<file path="config.mk">
export PLATFORM = asap7
export DESIGN_NAME = control_unit
export DESIGN_NICKNAME = d
export VERILOG_FILES = /design/src/rtl/control_unit.sv
export SDC_FILE = /design/constraint.sdc
export NUM_CORES = 1
export LEC_CHECK = 0
export ABC_CLOCK_PERIOD_IN_PS = 280
export BUFFER_PORTS_ARGS = -buffer_cell BUFx2_ASAP7_75t_R
export CAP_MARGIN = 20
export CORE_UTILIZATION = 40
export CORNER = BC
export CTS_BUF_LIST = BUFx16f_ASAP7_75t_R
export CTS_CLUSTER_DIAMETER = 8
export DETAILED_ROUTE_END_ITERATION = 12
export GPL_TIMING_DRIVEN = 0
export PLACE_DENSITY = 0.79
export SYNTH_ARGS = -nofsm -noshare
export SYNTH_HDL_FRONTEND = slang
export SYNTH_SLANG_ARGS = --single-unit
</file>
<file path="constraint.sdc">
# times in ps, capacitances in fF
create_clock -name Clock -period 280 [get_ports Clock]
set_input_delay 42 -clock Clock [delete_from_list [all_inputs] [get_ports Clock]]
set_output_delay 42 -clock Clock [all_outputs]
set_load 0.5 [all_outputs]
</file>
<file path="src/rtl/control_unit.sv">
// control_unit: hardwired Moore sequencer for a Mini SRC subset.
// Walks the fetch cycle (T0..T2), decodes IR[31:27] in T3 and steps the
// execute states T3..T6 one per clock, driving the datapath control lines.
// Optional feature macro: JAL_EN (jump-and-link support). When it is
// undefined, opcode 10100 behaves as nop and R15in stays 0.
`timescale 1ns/1ps

module control_unit (
  input  logic        Clock,
  input  logic        Clear,
  input  logic [31:0] IR,
  input  logic        conOut,
  output logic        PCout,
  output logic        Zlowout,
  output logic        MDRout,
  output logic        Rout,
  output logic        Cout,
  output logic        MARin,
  output logic        Zlowin,
  output logic        PCin,
  output logic        MDRin,
  output logic        IRin,
  output logic        Yin,
  output logic        Rin,
  output logic        IncPC,
  output logic        Read,
  output logic        conInput,
  output logic        Gra,
  output logic        Grb,
  output logic        Grc,
  output logic        R15in,
  output logic [3:0]  ctrl,
  output logic        Run
);

  localparam int OPC_HI = 31;

  localparam logic [3:0] ALU_AND = 4'd0;
  localparam logic [3:0] ALU_OR  = 4'd1;
  localparam logic [3:0] ALU_ADD = 4'd2;
  localparam logic [3:0] ALU_SUB = 4'd3;

  localparam logic [4:0] OP_ADD  = 5'b00011;
  localparam logic [4:0] OP_SUB  = 5'b00100;
  localparam logic [4:0] OP_AND  = 5'b01001;
  localparam logic [4:0] OP_OR   = 5'b01010;
  localparam logic [4:0] OP_ADDI = 5'b01011;
  localparam logic [4:0] OP_ANDI = 5'b01100;
  localparam logic [4:0] OP_ORI  = 5'b01101;
  localparam logic [4:0] OP_BR   = 5'b10010;
  localparam logic [4:0] OP_JR   = 5'b10011;
  localparam logic [4:0] OP_HALT = 5'b11010;
`ifdef JAL_EN
  localparam logic [4:0] OP_JAL  = 5'b10100;
`endif

  typedef enum logic [3:0] {
    S_RST, S_T0, S_T1, S_T2, S_T3, S_T4, S_T5, S_T6, S_HALT
  } state_t;

  state_t state, next_state;

  logic [4:0] opcode;
  logic       is_r, is_i, is_alu, is_br, is_jr, is_jal, is_halt;
  logic       unused_ir;

  // Only the opcode field steers sequencing; register fields are decoded
  // by the datapath itself through Gra/Grb/Grc.
  assign opcode    = IR[OPC_HI -: 5];
  assign unused_ir = ^IR[OPC_HI-5:0];

  assign is_r    = (opcode == OP_ADD) || (opcode == OP_SUB) ||
                   (opcode == OP_AND) || (opcode == OP_OR);
  assign is_i    = (opcode == OP_ADDI) || (opcode == OP_ANDI) ||
                   (opcode == OP_ORI);
  assign is_alu  = is_r || is_i;
  assign is_br   = (opcode == OP_BR);
  assign is_jr   = (opcode == OP_JR);
  assign is_halt = (opcode == OP_HALT);
`ifdef JAL_EN
  assign is_jal  = (opcode == OP_JAL);
`else
  assign is_jal  = 1'b0;
`endif

  // Maps an ALU-class opcode to the ALU ctrl encoding.
  function automatic logic [3:0] alu_code(input logic [4:0] op);
    case (op)
      OP_ADD, OP_ADDI: alu_code = ALU_ADD;
      OP_SUB:          alu_code = ALU_SUB;
      OP_AND, OP_ANDI: alu_code = ALU_AND;
      OP_OR,  OP_ORI:  alu_code = ALU_OR;
      default:         alu_code = ALU_ADD;
    endcase
  endfunction

  // State register; Clear asynchronously parks the sequencer in RST.
  always_ff @(posedge Clock or posedge Clear) begin
    if (Clear) state <= S_RST;
    else       state <= next_state;
  end

  // Next-state and Moore output decode (T6 PCin also follows conOut).
  always_comb begin
    next_state = state;
    PCout = 1'b0; Zlowout = 1'b0; MDRout = 1'b0; Rout = 1'b0; Cout = 1'b0;
    MARin = 1'b0; Zlowin = 1'b0; PCin = 1'b0; MDRin = 1'b0; IRin = 1'b0;
    Yin = 1'b0; Rin = 1'b0; IncPC = 1'b0; Read = 1'b0; conInput = 1'b0;
    Gra = 1'b0; Grb = 1'b0; Grc = 1'b0; R15in = 1'b0;
    ctrl = 4'd0;
    Run  = 1'b1;
    case (state)
      S_RST: begin
        Run        = 1'b0;
        next_state = S_T0;
      end
      S_T0: begin
        PCout = 1'b1; MARin = 1'b1; IncPC = 1'b1; Zlowin = 1'b1;
        next_state = S_T1;
      end
      S_T1: begin
        Zlowout = 1'b1; PCin = 1'b1; Read = 1'b1; MDRin = 1'b1;
        next_state = S_T2;
      end
      S_T2: begin
        MDRout = 1'b1; IRin = 1'b1;
        next_state = S_T3;
      end
      S_T3: begin
        if (is_alu) begin
          Grb = 1'b1; Rout = 1'b1; Yin = 1'b1;
          next_state = S_T4;
        end else if (is_br) begin
          Gra = 1'b1; Rout = 1'b1; conInput = 1'b1;
          next_state = S_T4;
        end else if (is_jr) begin
          Gra = 1'b1; Rout = 1'b1; PCin = 1'b1;
          next_state = S_T0;
        end else if (is_jal) begin
          PCout = 1'b1;
`ifdef JAL_EN
          R15in = 1'b1;
`endif
          next_state = S_T4;
        end else if (is_halt) begin
          next_state = S_HALT;
        end else begin
          next_state = S_T0;
        end
      end
      S_T4: begin
        next_state = S_T5;
        if (is_r) begin
          Grc = 1'b1; Rout = 1'b1; Zlowin = 1'b1;
          ctrl = alu_code(opcode);
        end else if (is_i) begin
          Cout = 1'b1; Zlowin = 1'b1;
          ctrl = alu_code(opcode);
        end else if (is_br) begin
          PCout = 1'b1; Yin = 1'b1;
        end
`ifdef JAL_EN
        else if (is_jal) begin
          Gra = 1'b1; Rout = 1'b1; PCin = 1'b1;
          next_state = S_T0;
        end
`endif
      end
      S_T5: begin
        if (is_alu) begin
          Zlowout = 1'b1; Gra = 1'b1; Rin = 1'b1;
          next_state = S_T0;
        end else if (is_br) begin
          Cout = 1'b1; Zlowin = 1'b1; ctrl = ALU_ADD;
          next_state = S_T6;
        end else begin
          next_state = S_T0;
        end
      end
      S_T6: begin
        Zlowout = 1'b1;
        PCin    = conOut;
        next_state = S_T0;
      end
      S_HALT: begin
        Run        = 1'b0;
        next_state = S_HALT;
      end
      default: begin
        Run        = 1'b0;
        next_state = S_RST;
      end
    endcase
  end

endmodule

</file>
======== Word level (Yosys, flattened, before mapping) ========
Cells that the tools add are included.
Widths: inputs -> output; s select.
operators by class
  reductions and logical operators ........ 12
  add/sub/neg operators ................... 0
  bitwise operators ....................... 0
  multiply operators ...................... 0
  div/mod/pow operators ................... 0
  $lt $le $gt $ge ......................... 0
  mux-type cells .......................... 44
  shift-type cells ........................ 0
  equality and inequality tests ........... 18
operators by type and width
  cell                count
  $pmux 4 s8          1
  $eq 5x4->1 const B  5
  $mux 1              23
  $eq 4x3->1 const B  4
  $mux 4              4
  $eq 5x5->1 const B  3
  $pmux 1 s2          6
  $eq 4x2->1 const B  2
  $mux 2              4
  $reduce_or 2->1     4
  $reduce_or 7->1     1
  $logic_or 1x1->1    6
  $mux 3              2
  $pmux 1 s3          2
  $pmux 2 s3          1
  $eq 5x2->1 const B  1
  $eq 5x3->1 const B  1
  $eq 4x1->1 const B  1
  $eq 4x4->1 const B  1
  $logic_not 4->1     1
  $pmux 2 s2          1
storage, ports and cells
  latch bits .............................. 0
  output and inout port bits .............. 24
  memory bits (read-only) ................. 0
  memories ................................ 0
  bits in registers ....................... 4
  memory bits (writable) .................. 0
  input bits .............................. 35

======== Logic depth before layout (Yosys ltp) ========
  depth after elaboration ................. 7
  depth in mapped cells ................... 6
  depth with buffers taken out ............ 4

======== Least setup slack after synthesis ========
No wires, ideal clock.
  path type ............................... input to output
  start point ............................. in IR[27]
  end point ............................... out Rout
  arrival ................................. 160.3 ps
  slack ................................... 77.7 ps
  cell stages on the path ................. 6
  cells stage by stage .................... BUFx6f -> OR2x2 -> OA211x2 -> OA211x2 -> BUFx6f -> OR3x2
between the ends
  cells in the longest elaborated chain, start to end .. 7
  elaborated cells on any way between the ends .. 20
  classes of those cells .................. eq/ne: 9; mux: 5; reduce/logical: 6
ends and longest elaborated chain
  element                                          RTL line  text
  from (decl)                                      11        input logic [31:0] IR,
  $eq 5x2->1 / $eq 5x3->1 (equally long branches)  72        assign is_r = (opcode == OP_ADD) || (opcode == OP_SUB) ||
  $logic_or 1x1->1 (2 in a row)                    72
  $logic_or 1x1->1                                 73        (opcode == OP_AND) || (opcode == OP_OR);
  $logic_or 1x1->1                                 76        assign is_alu = is_r || is_i;
  $mux 1                                           130       if (is_alu) begin
  $pmux 1 s2 *                                     112       case (state)
  to (decl)                                        16        output logic Rout,
Every way passes the cells marked *; elsewhere a longest branch is shown, timed or not.

======== Worst setup path in the final report ========
  start point ............................. reg state[2]
  end point ............................... out Rout
between the ends
  cells in the longest elaborated chain, start to end .. 2
  elaborated cells on any way between the ends .. 3
  classes of those cells .................. eq/ne: 2; mux: 1
ends and longest elaborated chain
  element                 RTL line  text
  from (decl)             61        state_t state, next_state;
  from (signal assigned)  100       else state <= next_state;
  $eq 4x3->1              112
  $pmux 1 s2 *            112
Marked as above.

==> flow_summary.ini <==
[clock_network]
cts_root_buf = BUFx16f
clk_latency_ps = 26
cts_setup_buffers = 0
post_cts_resized = 0
numCtsBuffers = 3
cts_tree = done
htree_levels = 1
hold_buffers = 0
clockBufferDepth = 2
clock-sinks = 4
clk_pin_slew_worst_paths_ps = 5

[yosys]
synth_area_leaders = DFFASRHQNx1 15%, OA211x2 9.5%, OA21x2 9.4%, BUFx2 8.2%, AND2x2 8.0%
ys_seq_area_share_pct = 15.5
ys.flop_type = DFFASRHQNx1
synth_seq_cells = 4
syn_area_um2 = 9.81
synth_cell_types = 28
syn_area_per_cell_um2 = 0.106
yosysWarnings = 1
synthArstFlopShare_pct = 100
syn_inst = 93
synth_top_area_share_pct = 15.5
synth.largest_area_cell = DFFASRHQNx1

[setup_path]
crit_chain = BUFx2 -> INVx2 -> AND4x1 -> OA211x2 -> BUFx6f -> OR3x2 -> BUFx2
critPathCaptureType = primary output
arrival_ps = 208
cp_common_cell = BUFx2
cpMaxStageDelayCell = DFFASRHQNx1
startpoint_type = flip-flop
rrSetupSlack_ps = 133
slowest_delay_ps = 37
critPathKind = reg -> out
path_max_fanout = 9
cp.required_ps = 238

[power]
leakage_nw = 9.45
netSwitchingFraction_pct = 30.0
seqPwrFrac_pct = 9.5
p_comb_share_pct = 55.7
p_clk_share_pct = 34.8
p_int_mw = 0.230
irDropWorstVdd_uv = 14000
p_switching_mw = 0.0987
powerDensity_mw_per_mm2 = 23700
total_power_mw = 0.329

[layout]
ff_latch_area_um2 = 1.52
largest_reg_flops = 4
regMostFlops = state
top_regs = state: 4 flops
final_common_cell = BUFx2
drive_gt1_share_pct = 61.9
fin_util_pct = 58.1
nFillCells = 142
final_nets = 163
multiInputGateArea_um2 = 6.56
area_growth_pct = 41.3
mostFrequentLayoutCells = 36 x BUFx2, 9 x AND2x2, 9 x AND3x1, 9 x OA21x2
n_antenna_cell = 0

[sta]
skew_ps = 0.613
setup_viol = 0
maxSlewViolCount = 0
worst_pin_slew_ps = 41.6
maxSlewHeadroom_pct = 87.0
period_needed_ps = 250
fmax_mhz = 4000
grt_setup_unrepaired = false
period_share_pct = 89.2
timing.setup.tns_ps = 0
hold_violations = 0

[die]
die-area_um2 = 48.3
die_h_um = 6.95
start_util_pct = 41.1
core_um2 = 23.9
die_width_um = 6.95
io_pins = 59
fp-row-count = 18

[drt]
m2_length_um = 82
first_pass_iters = 3
drc_errors = 0
wl_m4_um = 22
num_vias = 904
dr_wl_m3_um = 103
post_drt_wl_per_cell_um = 1.33
wl_um = 215
detail-route-antenna-nets = 0
routed_via_density = 5.58
drtIter0Drc = 37

[job]
drv_cap = 0

[grt]
grtUsageTotal_pct = 5.49
globalRouteOverflowTotal = 0
grt_pass1_vias = 842
grt_pass1_wl_um = 363
grt_max_degree = 11

[placement]
place.port_buffers = 25
hpwl_um = 175
gp_congestion = 0.463

[run_status]
outcome = finished, final reports clean

[hold_path]
hold_path_class = in -> async
[layout make-up]
| type | count | share of cell area, % |
|---|---|---|
| tie cells | 7 | 2.21 |
| repair buffers | 25 | 13.1 |
| clock buffers | 3 | 6.94 |
| plain buffers | 14 | 8.52 |
| well taps | 36 | 7.57 |
| multi-input cells | 63 | 47.3 |
| flip-flops and latches | 4 | 10.9 |
| inverters | 10 | 3.36 |
[worst paths after layout]
check / start / end / cells after the start
setup / recovery: state[2] / Rout / 7
hold / removal: Clear / state[0] / 2
setup reg to reg: state[2] / state[3] / 4
hold reg to reg: state[3] / state[1] / 2
max in group asynchronous: Clear / state[2] / 2
min in group Clock: IR[31] / state[3] / 2
[power groups by stage]
stage | Combinational [mW] | Sequential, mW | Clock, mW
after floorplan | 0.135 | 0.0314 | 0
after CTS | 0.184 | 0.0314 | 0.115
after global routing | 0.192 | 0.0316 | 0.116
after detailed placement | 0.184 | 0.0316 | 0
after global placement | 0.181 | 0.0316 | 0
final | 0.183 | 0.0313 | 0.114
[metrics by stage]
stage	instances	setup slack [ps]	hold slack [ps]	area, um2
finish	162	30.2	21.1	13.9
global placement	159	51.7	51.3	12.9
floorplan	98	77.7	37.3	10.0
global route	162	23.6	21.0	13.9
CTS	162	30.8	20.9	13.9
detailed placement	159	51.1	51.3	12.9
[worst max-delay path: cells and delay by family, from the launching register on]
kind	cells	cell delay (ps)
buffers and inverters	4	68
AND/OR/NAND/NOR	2	45
flip-flops	1	37
AO/OA/AOI/OAI	1	29
[Yosys cell counts (all sizes together), types with 2 or more instances]
cell,instances
OR3,3
AND4,5
INV,10
NOR2,3
BUF,14
OR2,2
OA21,9
AND3,9
XOR2,2
AO21,4
AND5,2
OA211,8
AND2,9
DFFASRHQN,4
[routing by layer]
metal / track usage, % / vias to the layer above / part of all wire, %
M7: 0 / - / 0
M6: 0 / 0 / 0
M5: 1.39 / 0 / 2.8
M4: 2.89 / 13 / 10
M3: 10.9 / 52 / 48
M2: 11.6 / 461 / 38
M1: - / 378 / -
[logic make-up after synthesis]
logic type             after synthesis  share of synthesized area (%)
flip-flops                           4                           15.5
other                                2                          0.892
AO/OA/AOI/OAI                       25                           28.4
buffers and inverters               24                           16.8
AND/OR/NAND/NOR                     35                           33.6
XOR/XNOR                             3                           4.90
(Power assumes the default switching activity.)
